[config.mk]
export PLATFORM = ihp-sg13g2
export DESIGN_NAME = multicycle_controller
export DESIGN_NICKNAME = d
export VERILOG_FILES = /design/src/rtl/multicycle_controller.sv
export SDC_FILE = /design/constraint.sdc
export NUM_CORES = 1
export LEC_CHECK = 0
export ABC_AREA = 1
export BUFFER_PORTS_ARGS = -buffer_cell sg13g2_buf_2
export CELL_PAD_IN_SITES_DETAIL_PLACEMENT = 0
export CELL_PAD_IN_SITES_GLOBAL_PLACEMENT = 1
export CORE_AREA = 24 24 87 90
export DETAILED_ROUTE_END_ITERATION = 16
export DIE_AREA = 0 0 111 114
export PLACE_DENSITY = 0.8
export SYNTH_ARGS = -nofsm -noshare
export SYNTH_HDL_FRONTEND = slang
export SYNTH_SLANG_ARGS = --single-unit
export TNS_END_PERCENT = 10
[constraint.sdc]
create_clock -name clk -period 1.1 [get_ports clk]
set_clock_uncertainty 0.15 [all_clocks]
set_input_delay 0.165 -clock clk [delete_from_list [all_inputs] [get_ports clk]]
set_output_delay 0.165 -clock clk [all_outputs]
set_load 0.005 [all_outputs]
[src/rtl/multicycle_controller.sv]
// Control FSM for a multicycle RV32I datapath sharing one memory and one ALU.
// Sequences fetch/decode/execute/writeback and flags unsupported opcodes.
module multicycle_controller (
  input  logic       clk,
  input  logic       reset,
  input  logic [6:0] op,
  input  logic [2:0] funct3,
  input  logic       funct7b5,
  input  logic       Zero,
  input  logic       MemReady,
  output logic       PCWrite,
  output logic       AdrSrc,
  output logic       MemWrite,
  output logic       IRWrite,
  output logic [1:0] ResultSrc,
  output logic [1:0] ALUSrcA,
  output logic [1:0] ALUSrcB,
  output logic [1:0] ImmSrc,
  output logic       RegWrite,
  output logic [2:0] ALUControl,
  output logic       Illegal,
  output logic [3:0] State
);

  localparam logic [3:0] S_FETCH    = 4'd0;
  localparam logic [3:0] S_DECODE   = 4'd1;
  localparam logic [3:0] S_MEMADR   = 4'd2;
  localparam logic [3:0] S_MEMREAD  = 4'd3;
  localparam logic [3:0] S_MEMWB    = 4'd4;
  localparam logic [3:0] S_MEMWRITE = 4'd5;
  localparam logic [3:0] S_EXECUTER = 4'd6;
  localparam logic [3:0] S_EXECUTEI = 4'd7;
  localparam logic [3:0] S_ALUWB    = 4'd8;
  localparam logic [3:0] S_BEQ      = 4'd9;
  localparam logic [3:0] S_JAL      = 4'd10;
  localparam logic [3:0] S_ILLEGAL  = 4'd11;

  localparam logic [6:0] OP_LW  = 7'b0000011;
  localparam logic [6:0] OP_SW  = 7'b0100011;
  localparam logic [6:0] OP_R   = 7'b0110011;
  localparam logic [6:0] OP_I   = 7'b0010011;
  localparam logic [6:0] OP_BEQ = 7'b1100011;
  localparam logic [6:0] OP_JAL = 7'b1101111;

  localparam logic [2:0] ALU_ADD = 3'b000;
  localparam logic [2:0] ALU_SUB = 3'b001;
  localparam logic [2:0] ALU_AND = 3'b010;
  localparam logic [2:0] ALU_OR  = 3'b011;
  localparam logic [2:0] ALU_SLT = 3'b101;

  logic [3:0] state_q, state_d;
  logic       illegal_q, illegal_d;
  logic       pc_write_raw, mem_write_raw, ir_write_raw, reg_write_raw;
  logic [2:0] funct_alu;

  always_comb begin
    state_d = S_FETCH;
    case (state_q)
      S_FETCH:    state_d = MemReady ? S_DECODE : S_FETCH;
      S_DECODE: begin
        case (op)
          OP_LW, OP_SW: state_d = S_MEMADR;
          OP_R:         state_d = S_EXECUTER;
          OP_I:         state_d = S_EXECUTEI;
          OP_BEQ:       state_d = S_BEQ;
          OP_JAL:       state_d = S_JAL;
          default:      state_d = S_ILLEGAL;
        endcase
      end
      S_MEMADR:   state_d = op[5] ? S_MEMWRITE : S_MEMREAD;
      S_MEMREAD:  state_d = MemReady ? S_MEMWB : S_MEMREAD;
      S_MEMWB:    state_d = S_FETCH;
      S_MEMWRITE: state_d = MemReady ? S_FETCH : S_MEMWRITE;
      S_EXECUTER: state_d = S_ALUWB;
      S_EXECUTEI: state_d = S_ALUWB;
      S_ALUWB:    state_d = S_FETCH;
      S_BEQ:      state_d = S_FETCH;
      S_JAL:      state_d = S_ALUWB;
      S_ILLEGAL:  state_d = S_ILLEGAL;
      default:    state_d = S_FETCH;
    endcase
    illegal_d = illegal_q | (state_d == S_ILLEGAL);
  end

  always_ff @(posedge clk) begin
    if (reset) begin
      state_q   <= S_FETCH;
      illegal_q <= 1'b0;
    end else begin
      state_q   <= state_d;
      illegal_q <= illegal_d;
    end
  end

  // Only the R-type subtract uses funct7b5; addi with instr[30] set stays an add.
  always_comb begin
    funct_alu = ALU_ADD;
    case (funct3)
      3'b000:  funct_alu = (op[5] & funct7b5) ? ALU_SUB : ALU_ADD;
      3'b010:  funct_alu = ALU_SLT;
      3'b110:  funct_alu = ALU_OR;
      3'b111:  funct_alu = ALU_AND;
      default: funct_alu = ALU_ADD;
    endcase
  end

  always_comb begin
    pc_write_raw  = 1'b0;
    mem_write_raw = 1'b0;
    ir_write_raw  = 1'b0;
    reg_write_raw = 1'b0;
    AdrSrc        = 1'b0;
    ResultSrc     = 2'b00;
    ALUSrcA       = 2'b00;
    ALUSrcB       = 2'b00;
    ALUControl    = ALU_ADD;
    case (state_q)
      S_FETCH: begin
        ALUSrcB      = 2'b10;
        ResultSrc    = 2'b10;
        ir_write_raw = MemReady;
        pc_write_raw = MemReady;
      end
      S_DECODE: begin
        ALUSrcA = 2'b01;
        ALUSrcB = 2'b01;
      end
      S_MEMADR: begin
        ALUSrcA = 2'b10;
        ALUSrcB = 2'b01;
      end
      S_MEMREAD: AdrSrc = 1'b1;
      S_MEMWB: begin
        ResultSrc     = 2'b01;
        reg_write_raw = 1'b1;
      end
      S_MEMWRITE: begin
        AdrSrc        = 1'b1;
        mem_write_raw = 1'b1;
      end
      S_EXECUTER: begin
        ALUSrcA    = 2'b10;
        ALUControl = funct_alu;
      end
      S_EXECUTEI: begin
        ALUSrcA    = 2'b10;
        ALUSrcB    = 2'b01;
        ALUControl = funct_alu;
      end
      S_ALUWB: reg_write_raw = 1'b1;
      S_BEQ: begin
        ALUSrcA      = 2'b10;
        ALUControl   = ALU_SUB;
        pc_write_raw = Zero;
      end
      S_JAL: begin
        ALUSrcA      = 2'b01;
        ALUSrcB      = 2'b10;
        pc_write_raw = 1'b1;
      end
      default: ;
    endcase
  end

  always_comb begin
    ImmSrc = 2'b00;
    case (op)
      OP_SW:   ImmSrc = 2'b01;
      OP_BEQ:  ImmSrc = 2'b10;
      OP_JAL:  ImmSrc = 2'b11;
      default: ImmSrc = 2'b00;
    endcase
  end

  // Write strobes are cut while reset is held so an abandoned instruction cannot commit.
  assign PCWrite  = pc_write_raw  & ~reset;
  assign MemWrite = mem_write_raw & ~reset;
  assign IRWrite  = ir_write_raw  & ~reset;
  assign RegWrite = reg_write_raw & ~reset;
  assign Illegal  = illegal_q;
  assign State    = state_q;

endmodule
---- After elaboration in Yosys (flattened, before gate mapping) ----
Index checks and enable logic that the tools add are counted.
cells by class
  reductions and logical operators ........ 11
  eq/ne operators ......................... 21
  multiplexer cells ....................... 18
  bitwise operators ....................... 7
operator list
  cell                                           count
  one-hot mux 4 bit (7 select lines)             1
  == test 4 bit, second input constant           5
  one-hot mux 4 bit (5 select lines)             1
  == test 4 x 3 -> 1 bit, second input constant  4
  == test 7 x 6 -> 1 bit, second input constant  2
  == test 7 bit, second input constant           2
  one-hot mux 2 bit (2 select lines)             3
  one-hot mux 3 bit (4 select lines)             1
  OR reduction 2 bit                             6
  2-to-1 mux 3 bit                               3
  == test 4 x 2 -> 1 bit, second input constant  2
  == test 7 x 2 -> 1 bit, second input constant  1
  == test 7 x 5 -> 1 bit, second input constant  1
  == test 3 bit, second input constant           2
  2-to-1 mux 1 bit                               6
  one-hot mux 2 bit (3 select lines)             1
  one-hot mux 3 bit (2 select lines)             1
  OR reduction 3 bit                             2
  bitwise AND 1 bit                              5
  == test 4 x 1 -> 1 bit, second input constant  1
  zero test 4 bit                                1
  OR reduction 4 bit                             1
  == test 3 x 2 -> 1 bit, second input constant  1
  zero test 3 bit                                1
  other kinds (3)                                3
storage, ports and cells
  logic and storage cells ................. 59
  register bits ........................... 5
  output and inout bits ................... 21

---- Logic depth before layout (Yosys ltp) ----
Gate-level depths: netlist (run 1).
  word-level depth ........................ 6
  mapped depth ............................ 10

---- Least setup slack after synthesis (run 1) ----
OpenSTA, ideal clock, no wires.
  kind .................................... register -> output
  from .................................... register state_q[2] (netlist: State[2])
  to ...................................... output ALUControl[2]
  arrival time ............................ 695 ps
  path buffers ............................ 0
  cell stages (with the launch flop) ...... 9
  path slack .............................. 90 ps
  data required time ...................... 785 ps
  path through ............................ dfrbpq_1 inv_2 nor2_2 inv_2 nor2_1 inv_1 nor2b_1 nand2b_1 nor2_1
between the ends
  longest elaborated chain between the ends .. 3
  elaborated cells on any way between the ends .. 5
  those cells by class .................... 3 x eq/ne; 1 x mux; 1 x reduce/logical
ends and longest elaborated chain
  element                                 RTL line  text
  start, declared                         51        logic [3:0] state_q, state_d;
  start signal, assigned                  90        state_q <= state_d;
  == test 4 x 3 -> 1 bit                  117       case (state_q)
  OR reduction 2 bit (no source line)     --
  one-hot mux 3 bit (2 select lines) (*)  117
  end, declared                           20        output logic [2:0] ALUControl,
Every way passes the cells marked *; elsewhere a longest branch is shown, timed or not.

---- Worst setup path after layout (run 1) ----
  from .................................... register state_q[0] (netlist: State[0])
  to ...................................... output ALUSrcB[0]
between the ends
  longest elaborated chain between the ends .. 3
  elaborated cells on any way between the ends .. 8
  those cells by class .................... 4 x eq/ne; 1 x mux; 3 x reduce/logical
ends and longest elaborated chain
  element                                                                    RTL line  text
  == test 4 x 3 -> 1 bit (tied with other cells)                             117
  OR reduction 3 bit (no source line) or OR reduction 2 bit (tied branches)  --
  one-hot mux 2 bit (2 select lines) (*)                                     117
  end, declared                                                              17        output logic [1:0] ALUSrcB,
Marked as above.

==> qor.yml, run 1 <==
setup_path:
  r2r_start: "State[0]"
  cp_cell_sequence: "inv_4, nor2_2, buf_8, nand2_2, buf_2, nand3_1, buf_2"
  start_kind: "flip-flop"
  critical_path_class: "reg2out"
  slowest_delay_ps: 210
  cp.arrival_ps: 890
  crit_end: "ALUSrcB[0]"
  cp-startpoint: "State[0]"
  reg2reg_depth: 11
  critPathMostFrequentCell: "buf_2"
  endpoint_kind: "output port"
  r2r_slack_ps: -30
  r2r-end: "Illegal"
  cp_data_required_time_ps: 780
  cpMaxStageDelayCell: "dfrbpq_2"
  cp_max_fo: 4
synthesis:
  synth_top_cell_area_share_pct: 23.2
  synth_area_leader_cell: "dfrbpq_1"
  yosys.area_share.simple_pct: 59.7
  synth_area_leaders: "dfrbpq_1 23%, nand2_1 15%, nor2_1 9.6%"
  syn_area_per_cell_um2: 10.2
  synth.area.mux_share_pct: 0
  synth_comb_area_leader: "simple AND/OR/NAND/NOR gates"
  yosysSeqAreaShare_pct: 23.2
  synth_area_um2: 1050
  synth_cell_types: 20
  synth_xor_area_share_pct: 0
  synth-seq-cells: 5
  post_synth_inst_count: 103
  ys_warn_count: 1
  synth_compound_area_share_pct: 5.16
timing:
  drv_fanout: 0
  grt_setup_unrepaired: "true"
  max_slew_margin_pct: 92.3
  fmax_mhz: 833
  finalCritPeriodShare_pct: 109
  tightest_slew_ps: 193
  setup_viol: 12
  fin_ws_ps: -100
  report.final.slew_viol_count: 0
  hold_viol_final: 0
  min_period_ps: 1200
power_and_ir_drop:
  power_density_nw_per_um2: 739
  clock_power_share_pct: 8.6
  p_comb_share_pct: 60.9
  power_mw: 1.20
  seqPwrFrac_pct: 30.5
  switchingPower_mw: 0.474
  p_leak_nw: 143
  vdd_drop_max_v: 0.00745
  p_sw_share_pct: 39.6
  p_int_mw: 0.723
die:
  well_tap_count: 0
  rows: 16
  core_um2: 3800
  die_x_um: 111
  dieArea_um2: 12700
  num_io_pins: 36
  die_y_um: 114
  initial_utilization_pct: 27.7
final_layout:
  num-fill-cells: 265
  seqCellArea_um2: 252
  final_area_um2: 1620
  fin_util_pct: 42.6
  drive_gt1_share_pct: 45.1
  multi_input_area_um2: 711
  syn_to_final_growth_pct: 53.7
  nets: 180
  diodes: 0
cts:
  clkLatencyLatePin_ps: 140
  clk_pin_slew_ps: 40
  clock_sinks: 5
  numCtsBuffers: 3
  cts_tree: "done"
  clockRootBuffer: "buf_2"
  cts_buffer_depth: 2
  h-tree-depth: 1
place:
  place.gp.congestion: 0.575
  port_buffers: 35
  dp_hpwl_um: 2870
  dpl-instance-area_um2: 1500
route:
  wirelength_um: 3340
  ant_nets: 0
  first_iter_violations: 40
  drc: 0
  wire_per_inst_um: 20.3
  dr.pass1.iters: 4
  num_vias: 805
  viasPerCell: 4.91
grt:
  grtUsagemetal4_pct: 0
  grt_pass1_wl_um: 5000
  grt_max_degree: 8
  grt-ovfl-total: 0
  grt_pass1_vias: 812
  grt_use_total_pct: 3.57
  grt_use_metal3_pct: 5.40
  antenna_found_initial: 0
  busiest_layer: "Metal2"
  grtUsagemetal2_pct: 9.45
status:
  violations: "setup timing"
  outcome: "finished with violations"
flow_run:
  max_cap_violations: 0
worst_hold_path:
  min_path_type: "in2reg"
[cell usage after synthesis]
cell	count
nand2_1	22
nor2_1	14
inv_1	13
nand3_1	11
nor2_2	7
nand2_2	6
dfrbpq_1	5
inv_2	5
a21oi_1	3
nor3_1	3
o21ai_1	3
nand4_1	2
nor2b_1	2
and2_1	1
and3_1	1
inv_4	1
nand2b_1	1
nor2b_2	1
nor3_2	1
tiehi	1
[cell families after synthesis]
kind of cell,count (synthesis)
simple gates,72
buf+inv,19
compound gates,6
flops,5
other cells,1
[how the worst min path moves through the flow]
stage,slack [ps],cells past startpoint,end,start
finish,50,2,State[0],reset
global route,50,2,State[0],reset
CTS,40,2,State[0],reset
detailed placement,160,2,Illegal,Illegal
global placement,150,2,Illegal,Illegal
floorplan,70,1,State[0],reset
[metal layers]
metal	wire length [um]	up-vias
Metal1	-	438
Metal2	1850	361
Metal5	0	-
Metal4	23	0
Metal3	1460	6
[state kept, by name (all words and copies together) (netlist names)]
name,cells
State,4
Illegal,1
[cell type report]
cell class	count	share of cell area (%)
repair buffers	53	28.9
inverters	19	7.39
tie cells	5	2.24
clock inverters	1	0.336
multi-input cells	78	43.9
flip-flops and latches	5	15.6
clock buffers	3	1.68
[metrics by stage]
stage	instances	hold WS [ps]	setup TNS (ps)	setup WS [ps]
after floorplan	107	67.7	0	89.7
after global placement	156	147	-81.3	-48.3
after detailed placement	156	155	-110	-58.9
after CTS	163	44.3	-637	-97.3
after global routing	164	51.4	-1910	-178
final	164	52.0	-678	-100
[cells in the final DEF (no fill, tap or decap)]
master	netlist	final
nor2_2	7	9
nand2b_1	1	1
nor2b_2	1	2
nand2_1	22	19
dfrbpq_2	0	4
tiehi	1	5
a21oi_1	3	2
nand4_1	2	2
buf_2	0	40
buf_1	0	15
nor3_2	1	1
buf_8	0	1
and2_1	1	1
nand3_1	11	11
and3_1	1	1
dfrbpq_1	5	1
inv_4	1	1
nand2_2	6	9
nor2_1	14	12
nor3_1	3	3
o21ai_1	3	3
inv_1	13	13
inv_2	5	6
nor2b_1	2	1
a21oi_2	0	1
[power groups by stage]
stage	logic [mW]	clock network, mW	registers (mW)
final	0.730	0.103	0.365
after global routing	0.819	0.115	0.371
after CTS	0.698	0.106	0.365
after detailed placement	0.644	0	0.361
after global placement	0.639	0	0.360
after floorplan	0.327	0	0.360
[worst max-delay path, delay by kind of cell, from the launching register on]
kind	cells	cell delay, ps
buf+inv	4	320
simple gates	3	210
flops	1	210
[repair_timing]
| item | 4_1_cts | 5_1_grt |
|---|---|---|
| gates resized for setup | 7 | 7 |
| endpoints found under the setup margin | 15 | 19 |
| pin swaps | 4 | 8 |
| setup buffers | 3 | 1 |
| hold buffers | 0 | 0 |
No activity file was read; power rests on OpenSTA's default activity.
==> run 2: changes to the inputs <==
Settings changed: HOLD_SLACK_MARGIN set to 0.15.
==> run 2 against run 1 <==
The flow still finishes with violations (setup timing). Flip-flop and latch count unchanged. Global-route usage increased by 0.058 points. Clock power about the same. Non-clock buffer count increased by 1. Combinational power about the same. Cell area increased by 1.0%. Setup slack got worse by 6.8 ps. Via count increased by 1.2%. Sequential share of layout area decreased by 0.16 points. Sequential power about the same. Largest cell class unchanged.
==> qor.yml, run 2 (same netlist as run 1, synthesis figures left out) <==
grt:
  grt_pass1_vias: 815
  antenna_found_initial: 0
  grt_pass1_wl_um: 5070
  grt-ovfl-total: 0
  grt_max_degree: 7
  grt_use_total_pct: 3.63
final_layout:
  num-fill-cells: 264
  fin_util_pct: 43.0
  final_area_um2: 1640
  diodes: 0
  syn_to_final_growth_pct: 55.2
  drive_gt1_share_pct: 44.8
  final_common_cell: "buf_2"
  final_cell_mix: "40 x buf_2, 19 x nand2_1, 15 x buf_1, 13 x inv_1, 12 x nor2_1"
  largest_reg_flops: 4
  layout.cells.non_filler: 165
  nets: 181
cts:
  clk_pin_slew_ps: 40
  clkLatencyLatePin_ps: 140
  clockRootBuffer: "buf_2"
  cts_tree: "done"
  numCtsBuffers: 3
  h-tree-depth: 1
  clock_sinks: 5
  cts_buffer_depth: 2
route:
  wire_per_inst_um: 20.4
  num_vias: 815
  drc: 0
  first_iter_violations: 57
  ant_nets: 0
  dr.pass1.iters: 4
  wirelength_um: 3370
  viasPerCell: 4.94
status:
  violations: "setup timing"
  outcome: "finished with violations"
die:
  die_y_um: 114
  core_um2: 3800
  dieArea_um2: 12700
  well_tap_count: 0
  die_x_um: 111
  num_io_pins: 36
  initial_utilization_pct: 27.7
  rows: 16
setup_path:
  cp.arrival_ps: 890
  cp_data_required_time_ps: 780
  start_kind: "flip-flop"
  cpMaxStageDelayCell: "dfrbpq_2"
  cp_cell_sequence: "nor2_2, nand3_1, buf_1, nor2_1, buf_2"
  slowest_delay_ps: 210
  endpoint_kind: "output port"
  cp_max_fo: 6
  critical_path_class: "reg2out"
  r2r_slack_ps: -30
timing:
  finalCritPeriodShare_pct: 110
  grt_setup_unrepaired: "true"
  report.final.slew_viol_count: 0
  min_period_ps: 1210
  hold_viol_final: 0
  fmax_mhz: 828
  tightest_slew_ps: 196
  setup_viol: 11
  setup_tns_ps: -675
  worst_hold_slack_ps: 162
  drv_fanout: 0
  fin_ws_ps: -107
  max_slew_margin_pct: 92.2
flow_run:
  max_cap_violations: 0
place:
  place.gp.congestion: 0.575
  dp_hpwl_um: 2870
  dpl.cell_count: 156
  port_buffers: 35
  pre_cts_slack_ps: -58.9
  dpl-instance-area_um2: 1500
power_and_ir_drop:
  vdd_drop_max_v: 0.00747
  p_leak_nw: 142
  power_mw: 1.20
  power_density_nw_per_um2: 733
worst_hold_path:
  min_path_type: "reg2reg"
run 2: metal layers:
| layer | track usage [%] | up-vias | wire length (um) |
|---|---|---|---|
| Metal1 | - | 441 | - |
| Metal3 | 5.46 | 15 | 1480 |
| Metal2 | 9.64 | 359 | 1790 |
| Metal5 | 0 | - | 0 |
| Metal4 | 0 | 0 | 103 |
run 2: layout make-up:
class / instances / area [um2] / area share (%)
Timing Repair Buffer: 54 / 484 / 29.6
Sequential cell: 5 / 252 / 15.4
Multi-Input combinational cell: 78 / 711 / 43.5
Clock buffer: 3 / 27.2 / 1.66
Tie cell: 5 / 36.3 / 2.22
Inverter: 19 / 120 / 7.32
Clock inverter: 1 / 5.44 / 0.333
run 2: worst paths after layout:
| kind | start | end | cells after the start |
|---|---|---|---|
| hold reg to reg | Illegal | Illegal | 2 |
| hold / removal | Illegal | Illegal | 2 |
| setup reg to reg | State[0] | Illegal | 11 |
| setup / recovery | State[3] | IRWrite | 5 |
run 2: timing repair:
item,CTS,global route
setup buffers,3,1
hold endpoints to repair,3,0
gates resized for setup,7,7
hold buffers,1,0
cloned,0,0
endpoints found under the setup margin,15,19
pin swaps,4,8
run 2: power breakdown:
group,internal [mW],switching (mW)
registers,0.324,0.0408
logic,0.345,0.388
clock network,0.0562,0.0463
run 2: critical path: cells and delay by family (launching register included):
| kind | cells | cell delay [ps] |
|---|---|---|
| flip-flops | 1 | 210 |
| buffers and inverters | 2 | 200 |
| AND/OR/NAND/NOR | 3 | 350 |
==> run 3: changes to the inputs <==
Settings changed: BUFFER_PORTS_ARGS -buffer_cell sg13g2_buf_2 to unset, DONT_BUFFER_PORTS set to 1, MAX_ROUTING_LAYER set to Metal4, PLACE_DENSITY 0.8 to 0.64, SKIP_CTS_REPAIR_TIMING set to 1.
==> run 3 against run 2 <==
The flow still finishes with violations (setup timing). Sequential power hardly changed. Core utilization fell by 8.1 points. Die area unchanged. First-iteration DRC count down 33%. Combinational power is 23% lower. Final cell count shrank 21%. Power fell by 14%. Hold slack got worse by 27 ps. Cell area fell by 19%. Maximum frequency increased by 6.4%. Via count fell by 16%. Global-route usage rose by 0.96 points. Critical path type unchanged. Largest cell class unchanged. Highest routed layer unchanged.
==> qor.yml, run 3 (same netlist as run 1, synthesis figures left out) <==
timing:
  drv_fanout: 0
  tightest_slew_ps: 190
  grt_setup_unrepaired: "true"
  fmax_mhz: 881
  min_period_ps: 1130
  setup_tns_ps: -81.6
  hold_viol_final: 0
  setup_viol: 4
  finalCritPeriodShare_pct: 103
  max_slew_margin_pct: 92.4
  report.final.slew_viol_count: 0
  fin_ws_ps: -34.9
die:
  num_io_pins: 36
  die_y_um: 114
  dieArea_um2: 12700
  core_um2: 3800
  die_x_um: 111
  rows: 16
  initial_utilization_pct: 27.7
  well_tap_count: 0
status:
  outcome: "finished with violations"
  violations: "setup timing"
grt:
  grt_max_degree: 8
  grt_pass1_vias: 686
  grt_use_total_pct: 4.60
  antenna_found_initial: 0
  grt-ovfl-total: 0
  grt_pass1_wl_um: 4520
cts:
  cts_buffer_depth: 2
  cts_tree: "done"
  clockRootBuffer: "buf_2"
  clock_sinks: 5
  clk_pin_slew_ps: 40
  clkLatencyLatePin_ps: 140
  numCtsBuffers: 3
  h-tree-depth: 1
final_layout:
  largest_reg_flops: 4
  drive_gt1_share_pct: 31.5
  diodes: 0
  final_cell_mix: "19 x nand2_1, 14 x buf_1, 13 x inv_1, 11 x nor2_2, 11 x nand3_1"
  nets: 146
  final_common_cell: "nand2_1"
  syn_to_final_growth_pct: 26.2
route:
  wirelength_um: 3060
  dr.pass1.iters: 4
  wire_per_inst_um: 23.5
  viasPerCell: 5.25
  first_iter_violations: 38
  drc: 0
  num_vias: 682
  ant_nets: 0
place:
  dp_hpwl_um: 2680
  place.gp.congestion: 0.721
  port_buffers: 0
  pre_cts_slack_ps: 0.971
setup_path:
  cp_max_fo: 4
  critical_path_class: "reg2out"
  cp.arrival_ps: 820
  cp_data_required_time_ps: 780
  start_kind: "flip-flop"
  endpoint_kind: "output port"
flow_run:
  max_cap_violations: 0
power_and_ir_drop:
  p_leak_nw: 156
  power_density_nw_per_um2: 772
  vdd_drop_max_v: 0.00519
  power_mw: 1.03
worst_hold_path:
  min_path_type: "in2reg"
-- run 3: cell types whose count changed in the layout (fill, tap and decap cells not counted) --
cell / change
buf_1: -1
buf_2: -35
buf_4: +1
buf_8: -1
dlygate4sd3_1: +1
inv_2: -1
inv_4: +1
nor2_1: -2
nor2_2: +2
-- run 3: final timing paths --
path | to | depth (start not counted) | from | slack (ps)
max | ALUControl[2] | 8 | State[2] | -30
min | State[0] | 4 | op[4] | 130
max reg2reg | Illegal | 8 | State[1] | 20
min reg2reg | Illegal | 2 | Illegal | 170
-- run 3: layer usage --
metal	global-route usage, %	wire length, um
Metal5	-	0
Metal4	0	11
Metal3	4.80	1240
Metal2	8.91	1810
-- run 3: final cells by class --
type	count	area [um2]
Inverter	19	123
Multi-Input combinational cell	78	719
Clock buffer	3	27.2
Sequential cell	5	252
Timing Repair Buffer	19	167
Fill cell	281	2470
Tie cell	5	36.3
Clock inverter	1	5.44
-- run 3: where the power goes --
group          internal (mW)  switching (mW)  total [mW]
logic                  0.224           0.336       0.560
clock network         0.0562          0.0479       0.104
registers              0.324          0.0384       0.362
total                  0.604           0.422        1.03
-- run 3: through the flow --
stage / instances / hold slack [ps] / util (%) / instance area, um2
after global routing: 130 / 151 / 35.0 / 1330
after CTS: 124 / -86.9 / 31.8 / 1210
after floorplan: 107 / 67.7 / - / 1080
after detailed placement: 120 / 74.0 / 31.0 / 1180
final: 130 / 135 / 35.0 / 1330
after global placement: 120 / 72.8 / 31.0 / 1180
-- run 3: worst max-delay path, stage by stage (launching register included) --
cell	delay [ps]
dfrbpq_2	220
inv_4	40
nor2_2	60
inv_2	40
nor2_2	60
inv_2	40
nor2b_2	60
nand2b_1	90
nor2_2	80
